This design was run with modified .lib files in place of the original ASAP7 PDK's. Gate delays, capacitances and power were changed (see the excerpt below), so these are not the results of the original ASAP7. The PDK's .lef, .gds and wire RC files are unchanged.

[src/rtl/axi_lite_reg_slave.sv]
// AXI4-Lite register bank: NUM_REGS word registers, independent read/write FSMs, byte strobes, OKAY/SLVERR.
// Optional AXI_REG_WRCNT_EN adds a read-only count of OKAY writes just past the last register.
module axi_lite_reg_slave #(
    parameter int DATA_WIDTH = 32,
    parameter int ADDR_WIDTH = 8,
    parameter int RESP_WIDTH = 3,
    parameter int NUM_REGS   = 4,
    parameter int BASE_ADDR  = 0,
    parameter logic [DATA_WIDTH-1:0] RESET_VALUE = '0
) (
    input  logic                           s_axi_aclk,
    input  logic                           s_axi_aresetn,
    input  logic [ADDR_WIDTH-1:0]          s_axi_awaddr,
    input  logic                           s_axi_awvalid,
    output logic                           s_axi_awready,
    input  logic [DATA_WIDTH-1:0]          s_axi_wdata,
    input  logic [DATA_WIDTH/8-1:0]        s_axi_wstrb,
    input  logic                           s_axi_wvalid,
    output logic                           s_axi_wready,
    output logic [RESP_WIDTH-1:0]          s_axi_bresp,
    output logic                           s_axi_bvalid,
    input  logic                           s_axi_bready,
    input  logic [ADDR_WIDTH-1:0]          s_axi_araddr,
    input  logic                           s_axi_arvalid,
    output logic                           s_axi_arready,
    output logic [DATA_WIDTH-1:0]          s_axi_rdata,
    output logic [RESP_WIDTH-1:0]          s_axi_rresp,
    output logic                           s_axi_rvalid,
    input  logic                           s_axi_rready,
    output logic [NUM_REGS*DATA_WIDTH-1:0] reg_out
);
    localparam int STRB_W = DATA_WIDTH / 8;
    localparam logic [31:0] BASE       = 32'(BASE_ADDR);
    localparam logic [31:0] NREG_BYTES = 32'(4 * NUM_REGS);
    localparam logic [RESP_WIDTH-1:0] OKAY   = RESP_WIDTH'(0);
    localparam logic [RESP_WIDTH-1:0] SLVERR = RESP_WIDTH'(2);

    typedef enum logic {W_IDLE, W_RESP} wstate_t;
    typedef enum logic {R_IDLE, R_DATA} rstate_t;

    wstate_t wstate_q, wstate_d;
    rstate_t rstate_q, rstate_d;
    logic aw_done_q, aw_done_d, w_done_q, w_done_d;
    logic [ADDR_WIDTH-1:0] awaddr_q, awaddr_d;
    logic [DATA_WIDTH-1:0] wdata_q, wdata_d;
    logic [STRB_W-1:0]     wstrb_q, wstrb_d;
    logic awready_q, awready_d, wready_q, wready_d, bvalid_q, bvalid_d;
    logic [RESP_WIDTH-1:0] bresp_q, bresp_d, rresp_q, rresp_d;
    logic arready_q, arready_d, rvalid_q, rvalid_d;
    logic [DATA_WIDTH-1:0] rdata_q, rdata_d;
    logic [NUM_REGS-1:0][DATA_WIDTH-1:0] regs_q, regs_d;
    logic [31:0] woff, roff;
`ifdef AXI_REG_WRCNT_EN
    logic [DATA_WIDTH-1:0] wrcnt_q, wrcnt_d;
`endif

    // Offset from BASE; addresses below BASE wrap to huge values and fall out of range.
    function automatic logic [31:0] reg_off(input logic [ADDR_WIDTH-1:0] a);
        return 32'(a) - BASE;
    endfunction

    always_comb begin
        wstate_d  = wstate_q;
        aw_done_d = aw_done_q;
        w_done_d  = w_done_q;
        awaddr_d  = awaddr_q;
        wdata_d   = wdata_q;
        wstrb_d   = wstrb_q;
        awready_d = awready_q;
        wready_d  = wready_q;
        bvalid_d  = bvalid_q;
        bresp_d   = bresp_q;
        regs_d    = regs_q;
        woff      = reg_off(awaddr_q);
`ifdef AXI_REG_WRCNT_EN
        wrcnt_d   = wrcnt_q;
`endif
        case (wstate_q)
            W_IDLE: begin
                if (s_axi_awvalid && awready_q) begin
                    aw_done_d = 1'b1;
                    awaddr_d  = s_axi_awaddr;
                end
                if (s_axi_wvalid && wready_q) begin
                    w_done_d = 1'b1;
                    wdata_d  = s_axi_wdata;
                    wstrb_d  = s_axi_wstrb;
                end
                if (aw_done_d && w_done_d) begin
                    woff    = reg_off(awaddr_d);
                    bresp_d = SLVERR;
                    if (woff[1:0] == 2'b00 && woff < NREG_BYTES) begin
                        bresp_d = OKAY;
                        for (int i = 0; i < NUM_REGS; i++) begin
                            if (woff[31:2] == 30'(i)) begin
                                for (int k = 0; k < STRB_W; k++) begin
                                    if (wstrb_d[k]) regs_d[i][8*k +: 8] = wdata_d[8*k +: 8];
                                end
                            end
                        end
`ifdef AXI_REG_WRCNT_EN
                        wrcnt_d = wrcnt_q + DATA_WIDTH'(1);
`endif
                    end
                    bvalid_d  = 1'b1;
                    awready_d = 1'b0;
                    wready_d  = 1'b0;
                    aw_done_d = 1'b0;
                    w_done_d  = 1'b0;
                    wstate_d  = W_RESP;
                end else begin
                    awready_d = !aw_done_d;
                    wready_d  = !w_done_d;
                end
            end
            W_RESP: begin
                if (s_axi_bready) begin
                    bvalid_d  = 1'b0;
                    awready_d = 1'b1;
                    wready_d  = 1'b1;
                    wstate_d  = W_IDLE;
                end
            end
            default: wstate_d = W_IDLE;
        endcase
    end

    // Reads sample regs_q, so a same-edge write is seen only by the next read.
    always_comb begin
        rstate_d  = rstate_q;
        arready_d = arready_q;
        rvalid_d  = rvalid_q;
        rdata_d   = rdata_q;
        rresp_d   = rresp_q;
        roff      = reg_off(s_axi_araddr);
        case (rstate_q)
            R_IDLE: begin
                arready_d = 1'b1;
                if (s_axi_arvalid && arready_q) begin
                    rdata_d = '0;
                    rresp_d = SLVERR;
                    if (roff[1:0] == 2'b00 && roff < NREG_BYTES) begin
                        rresp_d = OKAY;
                        for (int i = 0; i < NUM_REGS; i++) begin
                            if (roff[31:2] == 30'(i)) rdata_d = regs_q[i];
                        end
                    end
`ifdef AXI_REG_WRCNT_EN
                    else if (roff == NREG_BYTES) begin
                        rresp_d = OKAY;
                        rdata_d = wrcnt_q;
                    end
`endif
                    rvalid_d  = 1'b1;
                    arready_d = 1'b0;
                    rstate_d  = R_DATA;
                end
            end
            R_DATA: begin
                if (s_axi_rready) begin
                    rvalid_d  = 1'b0;
                    arready_d = 1'b1;
                    rstate_d  = R_IDLE;
                end
            end
            default: rstate_d = R_IDLE;
        endcase
    end

    always_ff @(posedge s_axi_aclk or negedge s_axi_aresetn) begin
        if (!s_axi_aresetn) begin
            wstate_q  <= W_IDLE;
            rstate_q  <= R_IDLE;
            aw_done_q <= 1'b0;
            w_done_q  <= 1'b0;
            awaddr_q  <= '0;
            wdata_q   <= '0;
            wstrb_q   <= '0;
            awready_q <= 1'b0;
            wready_q  <= 1'b0;
            bvalid_q  <= 1'b0;
            bresp_q   <= '0;
            arready_q <= 1'b0;
            rvalid_q  <= 1'b0;
            rdata_q   <= '0;
            rresp_q   <= '0;
            regs_q    <= {NUM_REGS{RESET_VALUE}};
`ifdef AXI_REG_WRCNT_EN
            wrcnt_q   <= '0;
`endif
        end else begin
            wstate_q  <= wstate_d;
            rstate_q  <= rstate_d;
            aw_done_q <= aw_done_d;
            w_done_q  <= w_done_d;
            awaddr_q  <= awaddr_d;
            wdata_q   <= wdata_d;
            wstrb_q   <= wstrb_d;
            awready_q <= awready_d;
            wready_q  <= wready_d;
            bvalid_q  <= bvalid_d;
            bresp_q   <= bresp_d;
            arready_q <= arready_d;
            rvalid_q  <= rvalid_d;
            rdata_q   <= rdata_d;
            rresp_q   <= rresp_d;
            regs_q    <= regs_d;
`ifdef AXI_REG_WRCNT_EN
            wrcnt_q   <= wrcnt_d;
`endif
        end
    end

    assign s_axi_awready = awready_q;
    assign s_axi_wready  = wready_q;
    assign s_axi_bvalid  = bvalid_q;
    assign s_axi_bresp   = bresp_q;
    assign s_axi_arready = arready_q;
    assign s_axi_rvalid  = rvalid_q;
    assign s_axi_rdata   = rdata_q;
    assign s_axi_rresp   = rresp_q;
    assign reg_out       = regs_q;
endmodule

[config.mk]
export PLATFORM = asap7
export DESIGN_NAME = axi_lite_reg_slave
export DESIGN_NICKNAME = d
export VERILOG_FILES = /design/src/rtl/axi_lite_reg_slave.sv
export SDC_FILE = /design/constraint.sdc
export NUM_CORES = 1
export LEC_CHECK = 0
export BUFFER_PORTS_ARGS = -buffer_cell BUFx2_ASAP7_75t_R
export CAP_MARGIN = 20
export CORE_ASPECT_RATIO = 1.75
export CORE_MARGIN = 1.5
export CORE_UTILIZATION = 23
export CORNER = TC
export DETAILED_ROUTE_END_ITERATION = 10
export REMOVE_ABC_BUFFERS = 1
export SYNTH_ARGS = -nofsm -noshare
export SYNTH_HDL_FRONTEND = slang
export SYNTH_SLANG_ARGS = --single-unit
export TC_NLDM_LIB_FILES = /design/modified/asap7sc7p5t_AO_RVT_TT_nldm_211120.lib /design/modified/asap7sc7p5t_INVBUF_RVT_TT_nldm_220122.lib /design/modified/asap7sc7p5t_OA_RVT_TT_nldm_211120.lib /design/modified/asap7sc7p5t_SIMPLE_RVT_TT_nldm_211120.lib /design/modified/asap7sc7p5t_SEQ_RVT_TT_nldm_220123.lib
[constraint.sdc]
# times in ps, capacitances in fF
create_clock -name s_axi_aclk -period 780 [get_ports s_axi_aclk]
set_clock_uncertainty 10 [all_clocks]
set_input_delay 156 -clock s_axi_aclk [delete_from_list [all_inputs] [get_ports s_axi_aclk]]
set_output_delay 156 -clock s_axi_aclk [all_outputs]
set_load 0.5 [all_outputs]
[asap7_excerpts/config.mk]
# Excerpt of asap7/config.mk
# The design's config.mk overrides what is set with ?=.
export DONT_USE_CELLS          = *x1p*_ASAP7* *xp*_ASAP7*
export DONT_USE_CELLS          += SDF* ICG*
export IO_PLACER_H             ?= M4
export IO_PLACER_V             ?= M5
export PLACE_DENSITY ?= 0.60
export MIN_ROUTING_LAYER       ?= M2
export MIN_CLK_ROUTING_LAYER   ?= M4
export MAX_ROUTING_LAYER       ?= M7
[asap7_excerpts/tech.lef]
# Excerpt of asap7/lef/asap7_tech_1x_201209.lef
LAYER M2
  TYPE ROUTING ;
  DIRECTION HORIZONTAL ;
  WIDTH 0.018 ;
  PITCH 0.045 0.036 ;
END M2
LAYER M3
  TYPE ROUTING ;
  DIRECTION VERTICAL ;
  PITCH 0.036 ;
  WIDTH 0.018 ;
END M3
LAYER M4
  TYPE ROUTING ;
  DIRECTION HORIZONTAL ;
  PITCH 0.048 ;
  WIDTH 0.024 ;
END M4
LAYER M5
  TYPE ROUTING ;
  DIRECTION VERTICAL ;
  PITCH 0.048 ;
  WIDTH 0.024 ;
END M5
LAYER M6
  TYPE ROUTING ;
  DIRECTION HORIZONTAL ;
  PITCH 0.064 ;
  WIDTH 0.032 ;
END M6
LAYER M7
  TYPE ROUTING ;
  DIRECTION VERTICAL ;
  PITCH 0.064 ;
  WIDTH 0.032 ;
  TYPE ROUTING ;
  DIRECTION VERTICAL ;
END M7
# Excerpt of asap7/lef/asap7sc7p5t_28_R_1x_220121a.lef
SITE asap7sc7p5t
  CLASS CORE ;
  SIZE 0.054 BY 0.270 ;
END asap7sc7p5t
[asap7_excerpts/setRC.tcl]
# Excerpt of asap7/setRC.tcl
# kohm/um and fF/um, for estimates until the routed wires are extracted.
set_layer_rc -layer M2 -resistance 4.62311E-02 -capacitance 1.84542E-01
set_layer_rc -layer M3 -resistance 3.63251E-02 -capacitance 1.53955E-01
set_layer_rc -layer M4 -resistance 2.03083E-02 -capacitance 1.89434E-01
set_layer_rc -layer M5 -resistance 1.93005E-02 -capacitance 1.71593E-01
set_layer_rc -layer M6 -resistance 1.18619E-02 -capacitance 1.76146E-01
set_layer_rc -layer M7 -resistance 1.25311E-02 -capacitance 1.47030E-01
set_wire_rc -signal -resistance 3.23151E-02 -capacitance 1.73323E-01
set_wire_rc -clock -resistance 5.13971E-02 -capacitance 1.44549E-01
[asap7_excerpts/modified/cells.lib]
/* Modified .lib (not the original ASAP7 values) */
/* Excerpt of the modified library that the flow read. Cells: for some kinds of gate, the type with
   the most total area after synthesis of run 1. It also covers part of the worst setup path after
   layout of run 1. Some of that path's arcs have their delay table, with only the index points near
   the path's slews and loads. Further tables are examples, with their first few index points only.
   Units and nominal conditions, the same in each file, are given once. Everything else is left out.
   */
/* /design/modified/asap7sc7p5t_AO_RVT_TT_nldm_211120.lib (modified) */
library (asap7sc7p5t_AO_RVT_TT_nldm_211120) {
  delay_model : table_lookup;
  capacitive_load_unit (1,ff);
  leakage_power_unit : "1pW";
  time_unit : "1ps";
  voltage_unit : "1V";
  input_threshold_pct_fall : 50;
  input_threshold_pct_rise : 50;
  nom_voltage : 0.7;
  output_threshold_pct_fall : 50;
  output_threshold_pct_rise : 50;
  slew_lower_threshold_pct_fall : 10;
  slew_lower_threshold_pct_rise : 10;
  slew_upper_threshold_pct_fall : 90;
  slew_upper_threshold_pct_rise : 90;
  lu_table_template (delay_template_7x7_x1) {
    variable_1 : input_net_transition;
    variable_2 : total_output_net_capacitance;
  }
  power_lut_template (power_template_7x7_x1) {
    variable_1 : input_transition_time;
    variable_2 : total_output_net_capacitance;
  }
  cell (AOI21x1_ASAP7_75t_R) {
    area : 0.11664;
    leakage_power () {
      value : 111.724;
    }
    pin (Y) {
      direction : output;
      function : "(!A1 * !B) + (!A2 * !B)";
      max_capacitance : 23.04;
      timing () {
        related_pin : "A1";
        timing_sense : negative_unate;
        timing_type : combinational;
        cell_rise (delay_template_7x7_x1) {
          index_1 ("5, 10");
          index_2 ("0.36, 0.72");
          values ( \
            "6.90815, 8.20006", \
            "7.96261, 9.24227" \
          );
        }
      }
      internal_power () {
        related_pin : "B";
        when : "(!A1 * !A2)";
        rise_power (power_template_7x7_x1) {
          index_1 ("5, 10, 20");
          index_2 ("0.36, 0.72, 1.44");
          values ( \
            "0.324681, 0.329733, 0.335898", \
            "0.317327, 0.323611, 0.329295", \
            "0.316992, 0.316914, 0.318886" \
          );
        }
      }
    }
    pin (A1) {
      direction : input;
      capacitance : 0.923392;
    }
    pin (A2) {
      direction : input;
      capacitance : 0.79953;
    }
    pin (B) {
      direction : input;
      capacitance : 0.941527;
    }
  }
}
/* /design/modified/asap7sc7p5t_INVBUF_RVT_TT_nldm_220122.lib (modified) */
library (asap7sc7p5t_INVBUF_RVT_TT_nldm_211120) {
  lu_table_template (delay_template_7x7_x1) {
    variable_1 : input_net_transition;
    variable_2 : total_output_net_capacitance;
  }
  cell (BUFx2_ASAP7_75t_R) {
    area : 0.0729;
    leakage_power () {
      value : 95.4982;
    }
    pin (Y) {
      direction : output;
      function : "A";
      max_capacitance : 92.16;
      timing () {
        related_pin : "A";
        timing_sense : positive_unate;
        timing_type : combinational;
        cell_rise (delay_template_7x7_x1) {
          index_1 ("80, 160");
          index_2 ("1.44, 2.88");
          values ( \
            "52.4632, 57.732", \
            "66.975, 72.7047" \
          );
        }
      }
    }
    pin (A) {
      direction : input;
      capacitance : 0.582364;
    }
  }
  cell (BUFx3_ASAP7_75t_R) {
    area : 0.08748;
    pin (Y) {
      direction : output;
      function : "A";
      max_capacitance : 92.16;
      timing () {
        related_pin : "A";
        timing_sense : positive_unate;
        timing_type : combinational;
        cell_rise (delay_template_7x7_x1) {
          index_1 ("40, 80, 160");
          index_2 ("5.76, 11.52, 23.04, 46.08");
          values ( \
            "48.4943, 60.342, 83.368, 128.963", \
            "59.3372, 71.1941, 94.263, 139.962", \
            "74.0463, 85.9301, 108.92, 154.78" \
          );
        }
      }
    }
    pin (A) {
      direction : input;
      capacitance : 0.686253;
    }
  }
  cell (INVx1_ASAP7_75t_R) {
    area : 0.04374;
    leakage_power () {
      value : 50.1356;
    }
    pin (Y) {
      direction : output;
      function : "!A";
      max_capacitance : 46.08;
      timing () {
        related_pin : "A";
        timing_sense : negative_unate;
        timing_type : combinational;
        cell_rise (delay_template_7x7_x1) {
          index_1 ("40, 80, 160");
          index_2 ("1.44, 2.88, 5.76");
          values ( \
            "28.7711, 39.2482, 55.547", \
            "39.0914, 53.8496, 75.5042", \
            "53.2435, 73.7548, 103.931" \
          );
        }
      }
    }
    pin (A) {
      direction : input;
      capacitance : 0.613729;
    }
  }
}
/* /design/modified/asap7sc7p5t_OA_RVT_TT_nldm_211120.lib (modified) */
library (asap7sc7p5t_OA_RVT_TT_nldm_211120) {
  lu_table_template (delay_template_7x7_x1) {
    variable_1 : input_net_transition;
    variable_2 : total_output_net_capacitance;
  }
  power_lut_template (power_template_7x7_x1) {
    variable_1 : input_transition_time;
    variable_2 : total_output_net_capacitance;
  }
  cell (OA31x2_ASAP7_75t_R) {
    area : 0.2187;
    leakage_power () {
      value : 187.3;
    }
    pin (Y) {
      direction : output;
      function : "(A1 * B1) + (A2 * B1) + (A3 * B1)";
      max_capacitance : 92.16;
      timing () {
        related_pin : "A1";
        timing_sense : positive_unate;
        timing_type : combinational;
        cell_rise (delay_template_7x7_x1) {
          index_1 ("5, 10");
          index_2 ("1.44, 2.88, 5.76");
          values ( \
            "31.8716, 36.4881, 44.2441", \
            "33.5147, 38.1225, 45.8942" \
          );
        }
      }
      internal_power () {
        related_pin : "B1";
        when : "(!A1 * !A2 * A3)";
        rise_power (power_template_7x7_x1) {
          index_1 ("5, 10");
          index_2 ("1.44, 2.88");
          values ( \
            "0.177084, 0.183695", \
            "0.174603, 0.181389" \
          );
        }
      }
    }
    pin (A1) {
      direction : input;
      capacitance : 0.899391;
    }
    pin (A2) {
      direction : input;
      capacitance : 0.904043;
    }
    pin (A3) {
      direction : input;
      capacitance : 1.08491;
    }
    pin (B1) {
      direction : input;
      capacitance : 0.511836;
    }
  }
}
/* /design/modified/asap7sc7p5t_SIMPLE_RVT_TT_nldm_211120.lib (modified) */
library (asap7sc7p5t_SIMPLE_RVT_TT_nldm_211120) {
  lu_table_template (delay_template_7x7_x1) {
    variable_1 : input_net_transition;
    variable_2 : total_output_net_capacitance;
  }
  cell (AND4x1_ASAP7_75t_R) {
    area : 0.10206;
    leakage_power () {
      value : 84.7576;
    }
    pin (Y) {
      direction : output;
      function : "(A * B * C * D)";
      max_capacitance : 46.08;
      timing () {
        related_pin : "A";
        timing_sense : positive_unate;
        timing_type : combinational;
        cell_rise (delay_template_7x7_x1) {
          index_1 ("5, 10");
          index_2 ("0.72, 1.44");
          values ( \
            "41.2093, 47.6639", \
            "42.9755, 49.4854" \
          );
        }
      }
    }
    pin (A) {
      direction : input;
      capacitance : 0.42218;
    }
    pin (B) {
      direction : input;
      capacitance : 0.39229;
    }
    pin (C) {
      direction : input;
      capacitance : 0.390006;
    }
    pin (D) {
      direction : input;
      capacitance : 0.403123;
    }
  }
  cell (NAND3x1_ASAP7_75t_R) {
    area : 0.16038;
    leakage_power () {
      value : 100.608;
    }
    pin (Y) {
      direction : output;
      function : "(!A) + (!B) + (!C)";
      max_capacitance : 46.08;
      timing () {
        related_pin : "A";
        timing_sense : negative_unate;
        timing_type : combinational;
        cell_rise (delay_template_7x7_x1) {
          index_1 ("5, 10, 20");
          index_2 ("0.72, 1.44");
          values ( \
            "10.4972, 13.945", \
            "12.267, 15.7344", \
            "15.8904, 19.485" \
          );
        }
      }
    }
    pin (A) {
      direction : input;
      capacitance : 1.12541;
    }
    pin (B) {
      direction : input;
      capacitance : 1.09649;
    }
    pin (C) {
      direction : input;
      capacitance : 1.05096;
    }
  }
  cell (NOR2x1_ASAP7_75t_R) {
    area : 0.08748;
    leakage_power () {
      value : 65.6502;
    }
    pin (Y) {
      direction : output;
      function : "(!A * !B)";
      max_capacitance : 46.08;
      timing () {
        related_pin : "A";
        timing_sense : negative_unate;
        timing_type : combinational;
        cell_rise (delay_template_7x7_x1) {
          index_1 ("5, 10");
          index_2 ("0.72, 1.44");
          values ( \
            "14.3391, 18.6737", \
            "16.6621, 21.031" \
          );
        }
      }
    }
    pin (A) {
      direction : input;
      capacitance : 0.86117;
    }
    pin (B) {
      direction : input;
      capacitance : 0.874775;
    }
  }
  cell (OR3x1_ASAP7_75t_R) {
    area : 0.08748;
    leakage_power () {
      value : 81.9928;
    }
    pin (Y) {
      direction : output;
      function : "(A) + (B) + (C)";
      max_capacitance : 46.08;
      timing () {
        related_pin : "A";
        timing_sense : positive_unate;
        timing_type : combinational;
        cell_rise (delay_template_7x7_x1) {
          index_1 ("5, 10");
          index_2 ("0.72, 1.44");
          values ( \
            "16.0987, 19.8016", \
            "18.1263, 21.8222" \
          );
        }
      }
    }
    pin (A) {
      direction : input;
      capacitance : 0.573764;
    }
    pin (B) {
      direction : input;
      capacitance : 0.53647;
    }
    pin (C) {
      direction : input;
      capacitance : 0.536748;
    }
  }
  cell (TIEHIx1_ASAP7_75t_R) {
    area : 0.04374;
    leakage_power () {
      value : 1.0785;
    }
    pin (H) {
      direction : output;
      function : "1";
    }
  }
}
/* /design/modified/asap7sc7p5t_SEQ_RVT_TT_nldm_220123.lib (modified) */
library (asap7sc7p5t_SEQ_RVT_TT_nldm_220123) {
  lu_table_template (delay_template_7x7) {
    variable_1 : input_net_transition;
    variable_2 : total_output_net_capacitance;
  }
  power_lut_template (passive_power_template_7x1) {
    variable_1 : input_transition_time;
  }
  cell (DFFASRHQNx1_ASAP7_75t_R) {
    area : 0.37908;
    leakage_power () {
      value : 375.122;
    }
    pin (QN) {
      direction : output;
      function : "IQN";
      max_capacitance : 46.08;
      timing () {
        related_pin : "CLK";
        timing_sense : non_unate;
        timing_type : rising_edge;
        cell_fall (delay_template_7x7) {
          index_1 ("10, 20, 40");
          index_2 ("2.88, 5.76, 11.52");
          values ( \
            "85.4923, 102.144, 128.953", \
            "89.6597, 106.315, 133.125", \
            "96.6876, 113.348, 140.177" \
          );
        }
      }
    }
    pin (CLK) {
      direction : input;
      capacitance : 0.499931;
      internal_power () {
        when : "(!D * !RESETN * !SETN * !QN)";
        rise_power (passive_power_template_7x1) {
          index_1 ("5, 10, 20");
          values ( \
            "0.344448, 0.340699, 0.334404" \
          );
        }
      }
    }
    pin (D) {
      direction : input;
      capacitance : 0.606613;
    }
    pin (RESETN) {
      direction : input;
      capacitance : 0.798973;
    }
    pin (SETN) {
      direction : input;
      capacitance : 1.16581;
    }
    ff (IQN,IQNN) {
      clear : "!SETN";
      clocked_on : "CLK";
      next_state : "!D";
      preset : "!RESETN";
    }
  }
}
# results with the modified .lib
# ---- Word-level counts from Yosys, hierarchy flattened
# Cells that the tools add are included.
dict set report word_totals {
  register_bits 219
  inputBits 59
  word_cells 115
}
dict set report classes {
  magnitude_cmp 2
  eq_ne 10
  n_mux 38
  n_bitwise 2
  reduce_logical 32
}
# cell n
set ops {}
lappend ops {{two-way mux 32 bit} 6}
lappend ops {{AND reduction 5 bit} 16}
lappend ops {{zero test 30 bit} 2}
lappend ops {{equality test 6 x 2 -> 1 bit (second input constant)} 4}
lappend ops {{two-way mux 1 bit} 19}
lappend ops {{< comparator 8 x 5 -> 1 bit (second input constant)} 2}
lappend ops {{two-way mux 8 bit} 2}
lappend ops {{one-hot mux 1 bit (2 select lines)} 7}
lappend ops {{equality test 6 x 1 -> 1 bit (second input constant)} 2}
lappend ops {{two-way mux 4 bit} 2}
lappend ops {{inequality test 2 bit (second input constant)} 4}
lappend ops {{AND reduction 2 bit} 4}
lappend ops {{logical AND 1 bit} 6}
lappend ops {{zero test 2 bit} 2}
lappend ops {{two-way mux 2 bit} 2}
lappend ops {{zero test 1 bit} 2}
lappend ops {{NOT 1 bit} 2}

# ---- Depth between registers and ports, before layout
# Gate-level depths: netlist of run 1.
dict set report logic_depth {
  depth_word 6
  ltp_mapped 8
}

# ---- Least setup slack after synthesis of run 1
# OpenSTA, ideal clock, no wires.
dict set report synth_timing {
  path_type {input-to-reg}
  from {in s_axi_arvalid}
  to {reg rdata_q[1], in the netlist s_axi_rdata[1]}
  setup_ps 34.0
  arrival_time_ps 395.0
  required_time_ps 736.0
  slack_ps 341.1
  path_stages 7
  path_cell_list {AND3x1 -> BUFx6f -> INVx2 -> OR4x1 -> BUFx6f -> BUFx12f -> OAI22x1}
}
dict set report synth_between {
  elab_chain_len 2
}
# element line_no
set synth_rtl {}
lappend synth_rtl {{start, declared} 24} ;# input logic s_axi_arvalid,
lappend synth_rtl {{logical AND 1 bit} 139} ;# if (s_axi_arvalid && arready_q) begin
lappend synth_rtl {{AND reduction 2 bit (no source line)} n/a}
lappend synth_rtl {{end signal, assigned} 205} ;# rdata_q <= rdata_d;
lappend synth_rtl {{end, declared} 50} ;# logic [DATA_WIDTH-1:0] rdata_q, rdata_d;
# No other way between the ends.
# A chain may end at the register's enable or synchronous reset.

# ---- Final worst setup path of run 1
dict set report layout_timing {
  from {reg wready_q, in the netlist s_axi_wready}
  to {out s_axi_wready}
}
# element line_no
set layout_rtl {}
lappend layout_rtl {{start, declared} 47} ;# logic awready_q, awready_d, wready_q, wready_d, bvalid_q, bvalid_d;
lappend layout_rtl {{start signal, assigned} 200} ;# wready_q <= wready_d;
lappend layout_rtl {{end, declared} 19} ;# output logic s_axi_wready,
# No word-level cell between the ends.

# ---- The excerpt's cells in the synthesized netlist of run 1
# lib_cell n total_area_um2
set synth_cell_usage {}
lappend synth_cell_usage {DFFASRHQNx1 215 81.502}
lappend synth_cell_usage {AOI21x1 134 15.630}
lappend synth_cell_usage {OA31x2 64 13.997}
lappend synth_cell_usage {INVx1 198 8.661}
lappend synth_cell_usage {AND4x1 73 7.450}
lappend synth_cell_usage {NOR2x1 62 5.424}
lappend synth_cell_usage {BUFx2 65 4.738}
lappend synth_cell_usage {NAND3x1 8 1.283}
lappend synth_cell_usage {BUFx3 12 1.050}
lappend synth_cell_usage {OR3x1 8 0.700}
lappend synth_cell_usage {TIEHIx1 1 0.044}
lappend synth_cell_usage {{types not in the excerpt (25)} 282 32.688}
lappend synth_cell_usage {{all cells} 1122 173.167}

# ---- Cell delays on the worst setup path of the routed design of run 1
# Loads are pin plus wire capacitance. Wire resistance can move a delay away from a plain table lookup.
dict set report layout_path_start {
  path_type {reg-to-output}
  launch_clock_arrival_ps 131.0
}
# lib_cell arc edges wire_delay_in_ps in_slew_ps load_fF arc_delay_ps
set layout_arcs {}
lappend layout_arcs {DFFASRHQNx1 {CLK to QN} {rise to fall} 0.0 28.2 5.29 106.3}
lappend layout_arcs {INVx1 {A to Y} {fall to rise} 0.4 68.9 1.66 38.2}
lappend layout_arcs {BUFx3 {A to Y} {rise to rise} 0.1 44.5 15.85 66.0}
lappend layout_arcs {BUFx2 {A to Y} {rise to rise} 8.6 86.3 1.55 53.9}
dict set report layout_capture {
  arrival_time_ps 404.8
  required_time_ps 614.0
  slack_ps 209.2
}

# results with the modified .lib
==> metrics, run 1 <==
status=finished, final reports clean; maximum VDD drop=approximately 3.3 mV; clock-pin slew on the worst setup and hold paths=roughly 28 ps; M3 WL=2700 µm; Die W=23.7 µm; TritonCTS clock tree=done; CP startpoint kind=flop; register area share after synthesis=a little under half; Final #Nets=between 1500 and 2000; Critical R2R Launch=s_axi_awready; Vias/cell=slightly above 7; Max Slew Vio Count=0; Reg power frac=44.1%; critical path class=reg2out; Ys Warns=1; ys async rst share=100%; MaxCap Viol Count=0; Reg2Reg Depth=6; period utilisation layout=73.2%; Routed WL=~5400 µm; postcts setup bufs=0; core area=743 µm²; 1st-pass router iterations=4; Top FF cell, synth=DFFASRHQNx1; Period minus WS final=roughly 570 ps; crit-path max cell delay=106 ps; Overflow after GRT=0; Pint=853 µW; NetSw=458 µW; I/O Buffers=225; fillers=~3400; post-synthesis average cell area=0.154 µm²; global-route wire length before repair=7570 µm; root buffer cell=BUFx8; DP HPWL=3940 µm; post-route ant nets=0; Synth Instances=about 1100; share of layout cells above drive strength 1=27.2%; post_cts resized=0; maximum clock insertion buffer count=3; GP Congestion=0.559; max_slew headroom=7.06%; cell row count=133; H-tree depth=1; Area growth syn-to-layout=18.7%; Initial DRC Count=264; setup TNS=0 ps; M2 wire length=1910 µm; Pwr Density=6380 nW/µm²; largest net degree at the start of global routing=82; Max Freq=1.75 GHz; FF-to-FF End=reg_out[46]; gr usage total=6.68%; number of global-route vias before repair=11384; WP data required=around 610 ps; worst skew pair latency=~130 ps; CTS Sinks=roughly 220; starting density of the core=between 20% and 30%; FF-to-FF setup slack=225 ps; number of buffers and inverters on the critical path=3; P_leak=0.153 µW; Worst-Margin Slew=297 ps; final hold violations=0; # setup viols final=0; Slowest cell on crit path=DFFASRHQNx1; drt wl/cell=3.02 µm; hold_buf cts=0; RSZ-0062 raised after global routing=no; die height=39.3 µm; register bit total from synthesis=215; library cells used by synthesis=36; I/O pin count=230; CP Launch Point=s_axi_wready; Switching Share=35.0%; Reg area=81.5 µm²; WP data arrival=405 ps; number of remaining DRC errors=0; Pwr Total=1310 µW; crit-path leading delay family=buffers and inverters; worst path cell trace=INVx1 -> BUFx3 -> BUFx2; routed length on M4=525 µm; CP Max Fanout=22; area of the multi-input gates=74.4 µm²; synthesized cell area=173 µm²; Die ar.=slightly above 900 µm²; Logic pwr share=36.1%; Antenna diodes=0; Post-Route Utilization=27.7%; class of the worst hold path=in2async; Clk pwr share=19.7%; Crit. End Element=primary output; Vias=12617; Num CTS Buffers=13
-- sequential cells by signal (all words and copies together), names as in the netlist, 4 cells and up --
signal and flops:
awaddr_q 8, reg_out 128, s_axi_rdata 32, wdata_q 32, wstrb_q 4
-- Yosys cell counts, types with 16 or more instances --
master | n | share of area (%)
DFFASRHQNx1 | 215 | 47
INVx1 | 198 | 5.0
AOI21x1 | 134 | 9.0
AO21x1 | 96 | 4.8
AND4x1 | 73 | 4.3
BUFx2 | 65 | 2.7
OA31x2 | 64 | 8.1
NOR2x1 | 62 | 3.1
OAI22x1 | 32 | 2.7
OA21x2 | 23 | 1.4
AND3x1 | 20 | 1.0
OA222x2 | 20 | 2.0
AND2x2 | 16 | 0.81
-- cell usage in the layout, fill, tap and decap left out, drive strengths merged, types with 2 or more instances in the layout --
cell type / count
OR4: 6
OAI22: 32
OR3: 8
AOI21: 134
NAND3: 8
AO22: 8
TIELO: 4
AND4: 73
BUF: 260
NAND2: 13
AO211: 2
OA31: 64
OR2: 4
AND3: 20
AO222: 12
AO21: 96
INV: 205
DFFASRHQN: 215
AND2: 16
AOI22: 8
TIEHI: 215
OA222: 20
OA21: 23
NOR2: 63
-- cell families (layout without fill, tap and decap cells) --
group / count (synthesis) / in the layout / synth area share, %
compound gates: 402 / 402 / 31.1
buf+inv: 291 / 465 / 9.91
flops: 215 / 215 / 47.1
simple gates: 212 / 212 / 11.9
other cells: 2 / 219 / 0.0505
-- area by class of cell --
cell class	instances	area share, %
Clock inverter	4	0.177
Clock buffer	17	2.26
Tap cell	266	3.77
Timing Repair Buffer	243	8.91
Tie cell	219	4.66
Sequential cell	215	39.7
Multi-Input combinational cell	614	36.2
Inverter	201	4.33
-- power groups by stage --
stage	Sequential, µW	Clock (µW)	Combinational, µW
floorplan	578	0	355
detailed placement	592	0	477
global placement	590	0	471
global route	584	270	500
CTS	579	261	478
finish	579	259	474
-- how the worst max path moves through the flow --
stage | to | depth (start not counted)
floorplan | s_axi_rdata[30] | 4
global placement | s_axi_rdata[7] | 6
detailed placement | s_axi_rdata[7] | 6
CTS | s_axi_wready | 3
global route | s_axi_wready | 3
finish | s_axi_wready | 3
-- metal layers --
metal	vias to the layer above	part of all wire, %	global-route usage, %
M7	-	0	0
M6	0	0	0
M5	2	4.4	1.97
M4	142	9.8	1.98
M3	742	50	14.1
M2	7289	35	14.4
M1	4442	-	-
-- through the flow --
stage	worst slack, ps	cell area, µm²	hold slack (ps)	cells
finish	209	205	20.0	1779
global route	190	205	21.5	1779
CTS	205	205	26.5	1779
detailed placement	186	200	60.5	1758
global placement	194	200	59.7	1758
floorplan	-30.7	174	56.6	1249
-- worst register-to-register path, stage by stage (launching register included) --
cell and delay (ps):
DFFASRHQNx1 115, INVx5 34, NAND2x1 33, AOI221x1 42, BUFx3 107, NAND3x1 180, AOI21x1 24
Note: power is estimated with default switching activity, not from simulation.
==> run 2: changes to the inputs <==
==> constraint.sdc (replaced) <==
# times in ps, capacitances in fF
create_clock -name s_axi_aclk -period 580 [get_ports s_axi_aclk]
set_clock_uncertainty 10 [all_clocks]
set_input_delay 116 -clock s_axi_aclk [delete_from_list [all_inputs] [get_ports s_axi_aclk]]
set_output_delay 116 -clock s_axi_aclk [all_outputs]
set_load 0.5 [all_outputs]
# results with the modified .lib
==> run 2 against run 1 <==
Effect of this change: sequential share of layout area fell by 0.75 points; critical endpoint unchanged; critical path type unchanged; final cell count up 3.0%; via count increased by 2.4%.
==> metrics, run 2 (synthesis results as in run 1) <==
max_slew headroom=18.5% (was 7.06%); I/O pin count=230 (unchanged); maximum VDD drop=2.47 mV (was 3.28 mV); drt wl/cell=2.96 µm (was 3.02 µm); number of remaining DRC errors=0 (unchanged); RSZ-0062 raised after global routing=no (unchanged); Die ar.=933 µm² (unchanged); DP HPWL=4030 µm (was 3940 µm); M3 WL=2810 µm (was 2700 µm); Vias/cell=7.05 (was 7.09); FF-to-FF setup slack=64 ps (was 225 ps); routed length on M4=444 µm (was 525 µm); Max Slew Vio Count=0 (unchanged); root buffer cell=BUFx8 (unchanged); CTS Sinks=215 (unchanged); 1st-pass router iterations=4 (unchanged); global-route wire length before repair=7690 µm (was 7570 µm); Antenna diodes=0 (unchanged); Final #Nets=1619 (was 1566); Slowest cell on crit path=DFFASRHQNx1 (unchanged); non-filler cells, final=1832 (was 1779); Pwr Density=8390 nW/µm² (was 6380 nW/µm²); maximum clock insertion buffer count=3 (unchanged); final hold violations=0 (unchanged); number of flip-flops in the largest register=128 (unchanged); period utilisation layout=between 90 and 100%; CP startpoint kind=flop (unchanged); die height=39.3 µm (unchanged); Die W=23.7 µm (unchanged); P_leak=0.156 µW (was 0.153 µW); I/O Buffers=225 (unchanged); class of the worst hold path=in2reg (was in2async); Num CTS Buffers=13 (unchanged); largest net degree at the start of global routing=76 (was 82); crit-path max cell delay=104 ps (was 106 ps); core area=743 µm² (unchanged); post-route ant nets=0 (unchanged); WP data required=454 ps (was 614 ps); gr usage total=6.75% (was 6.68%); MaxCap Viol Count=0 (unchanged); critical path class=reg2out (unchanged); worst skew pair latency=132 ps (was 131 ps); Worst-Margin Slew=261 ps (was 297 ps); clock-pin slew on the worst setup and hold paths=28 ps (about the same); worst path cell trace=INVx1 -> BUFx3 -> BUFx2 (unchanged); Min Hold Slack=21.0 ps (was 20.0 ps); Switching Share=35.0% (about the same); status=finished, final reports clean (unchanged); Reg power frac=44.2% (was 44.1%); Clk pwr share=18.9% (was 19.7%); CP Max Fanout=19 (was 22); NetSw=615 µW (was 458 µW); Pwr Total=1760 µW (was 1310 µW); H-tree depth=1 (unchanged); Vias=12924 (was 12617); WP data arrival=417 ps (was 405 ps); # setup viols final=0 (unchanged); GP Congestion=0.554 (was 0.559); leading cell type in the layout, fill and taps excluded=BUFx2 (unchanged); Initial DRC Count=327 (was 264); Area growth syn-to-layout=20.9% (was 18.7%); Period minus WS final=543 ps; most frequent cells in the layout=BUFx2 (272), DFFASRHQNx1 (215), TIEHIx1 (215) (was BUFx2 (225), DFFASRHQNx1 (215), TIEHIx1 (215)); Pint=1140 µW (was 853 µW); TritonCTS clock tree=done (unchanged); starting density of the core=23.3% (unchanged); Routed WL=5420 µm (was 5370 µm); Max Freq=1.84 GHz; Logic pwr share=36.9% (was 36.1%); M2 wire length=2020 µm (was 1910 µm); fin area=209 µm² (was 205 µm²); Crit. End Element=primary output (unchanged); share of layout cells above drive strength 1=29.7% (was 27.2%); Overflow after GRT=0 (unchanged); area post-placement=201 µm² (was 200 µm²); dpl cells=1765 (was 1758); post_cts resized=0 (unchanged); number of global-route vias before repair=11655 (was 11384); cell row count=133 (unchanged)
run 2: repair_timing:
| action | CTS | global route |
|---|---|---|
| hold endpoints to repair | 88 | 1 |
| hold buffers | 45 | 1 |
| setup buffers | 0 | 0 |
run 2: power by group through the flow:
stage | Clock, µW | Sequential [µW] | Combinational (µW)
floorplan | 0 | 777 | 477
global placement | 0 | 792 | 639
detailed placement | 0 | 794 | 646
CTS | 338 | 777 | 653
global route | 351 | 783 | 684
finish | 333 | 777 | 648
run 2: area by class of cell:
type / instances / area [µm²]
Timing Repair Buffer: 296 / 22.5
Tie cell: 219 / 9.58
Tap cell: 266 / 7.76
Inverter: 201 / 8.89
Multi-Input combinational cell: 614 / 74.4
Fill cell: 3446 / 533
Clock buffer: 17 / 4.40
Clock inverter: 4 / 0.350
Sequential cell: 215 / 81.5
run 2: final timing paths:
kind	startpoint	end	depth (start not counted)
setup / recovery	s_axi_wready	s_axi_wready	3
hold / removal	s_axi_wdata[30]	wdata_q[30]	3
setup reg to reg	s_axi_wready	reg_out[46]	6
hold reg to reg	reg_out[51]	reg_out[51]	1
max in group asynchronous	s_axi_aresetn	reg_out[18]	4
min in group asynchronous	s_axi_aresetn	wdata_q[1]	3
run 2: stage by stage:
step / worst slack, ps / TNS (ps) / utilization, %
global placement: 37.6 / 0 / 27.1
finish: 37.0 / 0 / 28.2
floorplan: -223 / -38133 / -
CTS: 29.6 / 0 / 28.2
global route: 14.3 / 0 / 28.2
detailed placement: 27.7 / 0 / 27.1
run 2: per-layer routing:
metal / GRT usage [%] / up-vias
M1: - / 4548
M2: 15.0 / 7477
M3: 14.8 / 759
M4: 1.53 / 136
M5: 1.24 / 2
M6: 0 / 2
M7: 0 / -
run 2: critical path, delay by kind of cell, from the launching register on:
family	cells	cell delay (ps)
flops	1	104
buf+inv	3	177
==> run 3: changes to the inputs <==
==> constraint.sdc (replaced) <==
# times in ps, capacitances in fF
create_clock -name s_axi_aclk -period 580 [get_ports s_axi_aclk]
set_clock_uncertainty 10 [all_clocks]
set_input_delay 58 -clock s_axi_aclk [delete_from_list [all_inputs] [get_ports s_axi_aclk]]
set_output_delay 58 -clock s_axi_aclk [all_outputs]
set_load 0.5 [all_outputs]
# results with the modified .lib
==> run 3 against run 2 <==
Effect of this change: critical path depth grew 3; non-clock buffer count grew 94; first-iteration DRC count shrank 13%; clock power grew 4%; utilization grew 0.96 points; design area grew 3.4%; worst hold slack lost 7.1 ps; final cell count grew 5.1%; worst setup slack gained 34 ps; largest cell class unchanged; largest power group unchanged.
==> metrics, run 3 (synthesis results as in run 1) <==
status=finished, final reports clean (unchanged); TritonCTS clock tree=done (unchanged); Vias/cell=6.90 (was 7.05); Initial DRC Count=283 (was 327); Final #Nets=1712 (was 1619); I/O pin count=230 (unchanged); number of flip-flops in the largest register=128 (unchanged); most frequent cells in the layout=BUFx2 (366), DFFASRHQNx1 (215), TIEHIx1 (215) (was BUFx2 (272), DFFASRHQNx1 (215), TIEHIx1 (215)); RSZ-0062 raised after global routing=no (unchanged); core area=743 µm² (unchanged); number of remaining DRC errors=0 (unchanged); maximum VDD drop=3.11 mV (was 2.47 mV); maximum clock insertion buffer count=3 (unchanged); clock-pin slew on the worst setup and hold paths=29 ps (was 28 ps); worst path cell trace=INVx1 -> NAND2x1 -> AOI221x1 -> BUFx6f -> NAND3x1 -> AOI21x1 (was INVx1 -> BUFx3 -> BUFx2); period utilisation layout=87.7% (was 93.6%); M2 wire length=1950 µm (was 2020 µm); post-route ant nets=0 (unchanged); MaxCap Viol Count=0 (unchanged); gr usage total=6.83% (was 6.75%); cell row count=133 (unchanged); starting density of the core=23.3% (unchanged); crit-path leading delay family=simple AND/OR/NAND/NOR gates (was buffers and inverters); H-tree depth=1 (unchanged); Slowest cell on crit path=NAND3x1 (was DFFASRHQNx1); Pwr Total=1830 µW (was 1760 µW); number of buffers and inverters on the critical path=2 (was 3); GP Congestion=0.556 (was 0.554); Crit. End Element=flop (was primary output); DP HPWL=4020 µm (was 4030 µm); root buffer cell=BUFx8 (unchanged); # setup viols final=0 (unchanged); Die ar.=933 µm² (unchanged); Antenna diodes=0 (unchanged); CP Max Fanout=75 (was 19); Post-Route Utilization=29.2% (was 28.2%); leading cell type in the layout, fill and taps excluded=BUFx2 (unchanged); global-route wire length before repair=7830 µm (was 7690 µm); setup TNS=0 ps (unchanged); WP data required=688 ps (was 454 ps); I/O Buffers=225 (unchanged); Pwr Density=8450 nW/µm² (was 8390 nW/µm²); die height=39.3 µm (unchanged); class of the worst hold path=in2reg (unchanged); CP startpoint kind=flop (unchanged); Min Hold Slack=13.9 ps (was 21.0 ps); Worst-Margin Slew=278 ps (was 261 ps); Vias=13285 (was 12924); number of global-route vias before repair=12085 (was 11655); max_slew headroom=13.1% (was 18.5%); largest net degree at the start of global routing=82 (was 76); share of layout cells above drive strength 1=33.6% (was 29.7%); CTS Sinks=215 (unchanged); Die W=23.7 µm (unchanged); critical path class=reg2reg (was reg2out); Routed WL=5430 µm (was 5420 µm); drt wl/cell=2.82 µm (was 2.96 µm); Max Freq=1.97 GHz (was 1.84 GHz); Num CTS Buffers=12 (was 13); M3 WL=2820 µm (was 2810 µm); crit-path max cell delay=110 ps (was 104 ps); P_leak=0.161 µW (was 0.156 µW); Overflow after GRT=0 (unchanged); final hold violations=0 (unchanged); worst skew pair latency=131 ps (was 132 ps); Area growth syn-to-layout=25.0% (was 20.9%); 1st-pass router iterations=3 (was 4); Max Slew Vio Count=0 (unchanged); WP data arrival=617 ps (was 417 ps); routed length on M4=490 µm (was 444 µm); Period minus WS final=509 ps (was 543 ps)
run 3: cell types whose count changed in the layout (fill, tap and decap cells not counted), sizes merged:
cell	delta
BUF	+96
INV	-3
run 3: layout make-up:
| class | instances | area, µm² |
|---|---|---|
| Tie cell | 219 | 9.58 |
| Inverter | 201 | 8.89 |
| Clock inverter | 1 | 0.117 |
| Clock buffer | 19 | 4.96 |
| Timing Repair Buffer | 390 | 29.3 |
| Multi-Input combinational cell | 614 | 74.4 |
| Tap cell | 266 | 7.76 |
| Sequential cell | 215 | 81.5 |
| Fill cell | 3435 | 526 |
run 3: metrics by stage:
stage / std cells / setup WS [ps] / instance area (µm²)
detailed placement: 1762 / 109 / 201
global route: 1925 / 60.0 / 217
global placement: 1762 / 115 / 201
floorplan: 1249 / -223 / 174
finish: 1925 / 71.2 / 217
CTS: 1925 / 91.7 / 217
run 3: path summary, 6_finish.rpt:
path,to,slack (ps),startpoint,cells past startpoint
min reg2reg,reg_out[54],59,reg_out[54],1
max,reg_out[45],71,s_axi_wready,6
max in group asynchronous,reg_out[112],465,s_axi_aresetn,4
max reg2reg,reg_out[45],71,s_axi_wready,6
min in group asynchronous,wstrb_q[2],27,s_axi_aresetn,4
min,s_axi_wready,14,s_axi_bready,5
run 3: what timing repair did:
item	4_1_cts	5_1_grt
hold buffers	143	0
hold endpoints to repair	168	0
setup buffers	0	0
run 3: power breakdown:
| part | internal [µW] | leakage, µW | switching, µW |
|---|---|---|---|
| clock network | 182 | 0.00547 | 165 |
| registers | 692 | 0.0527 | 85.4 |
| logic | 330 | 0.103 | 375 |
| total | 1200 | 0.161 | 626 |
run 3: worst register-to-register path, stage by stage, from the launching register on:
cell and delay [ps]:
DFFASRHQNx1 103, INVx1 43, NAND2x1 39, AOI221x1 49, BUFx6f 74, NAND3x1 160
AOI21x1 20
run 3: metal layers:
metal  vias to the layer above  track usage, %  part of all wire, %
M1                        4734               -                    -
M2                        7606            14.7                   36
M3                         805            15.0                   52
M4                         138            1.85                  9.0
M5                           2            1.46                  3.1
M6                           0               0                    0
M7                           -               0                    0
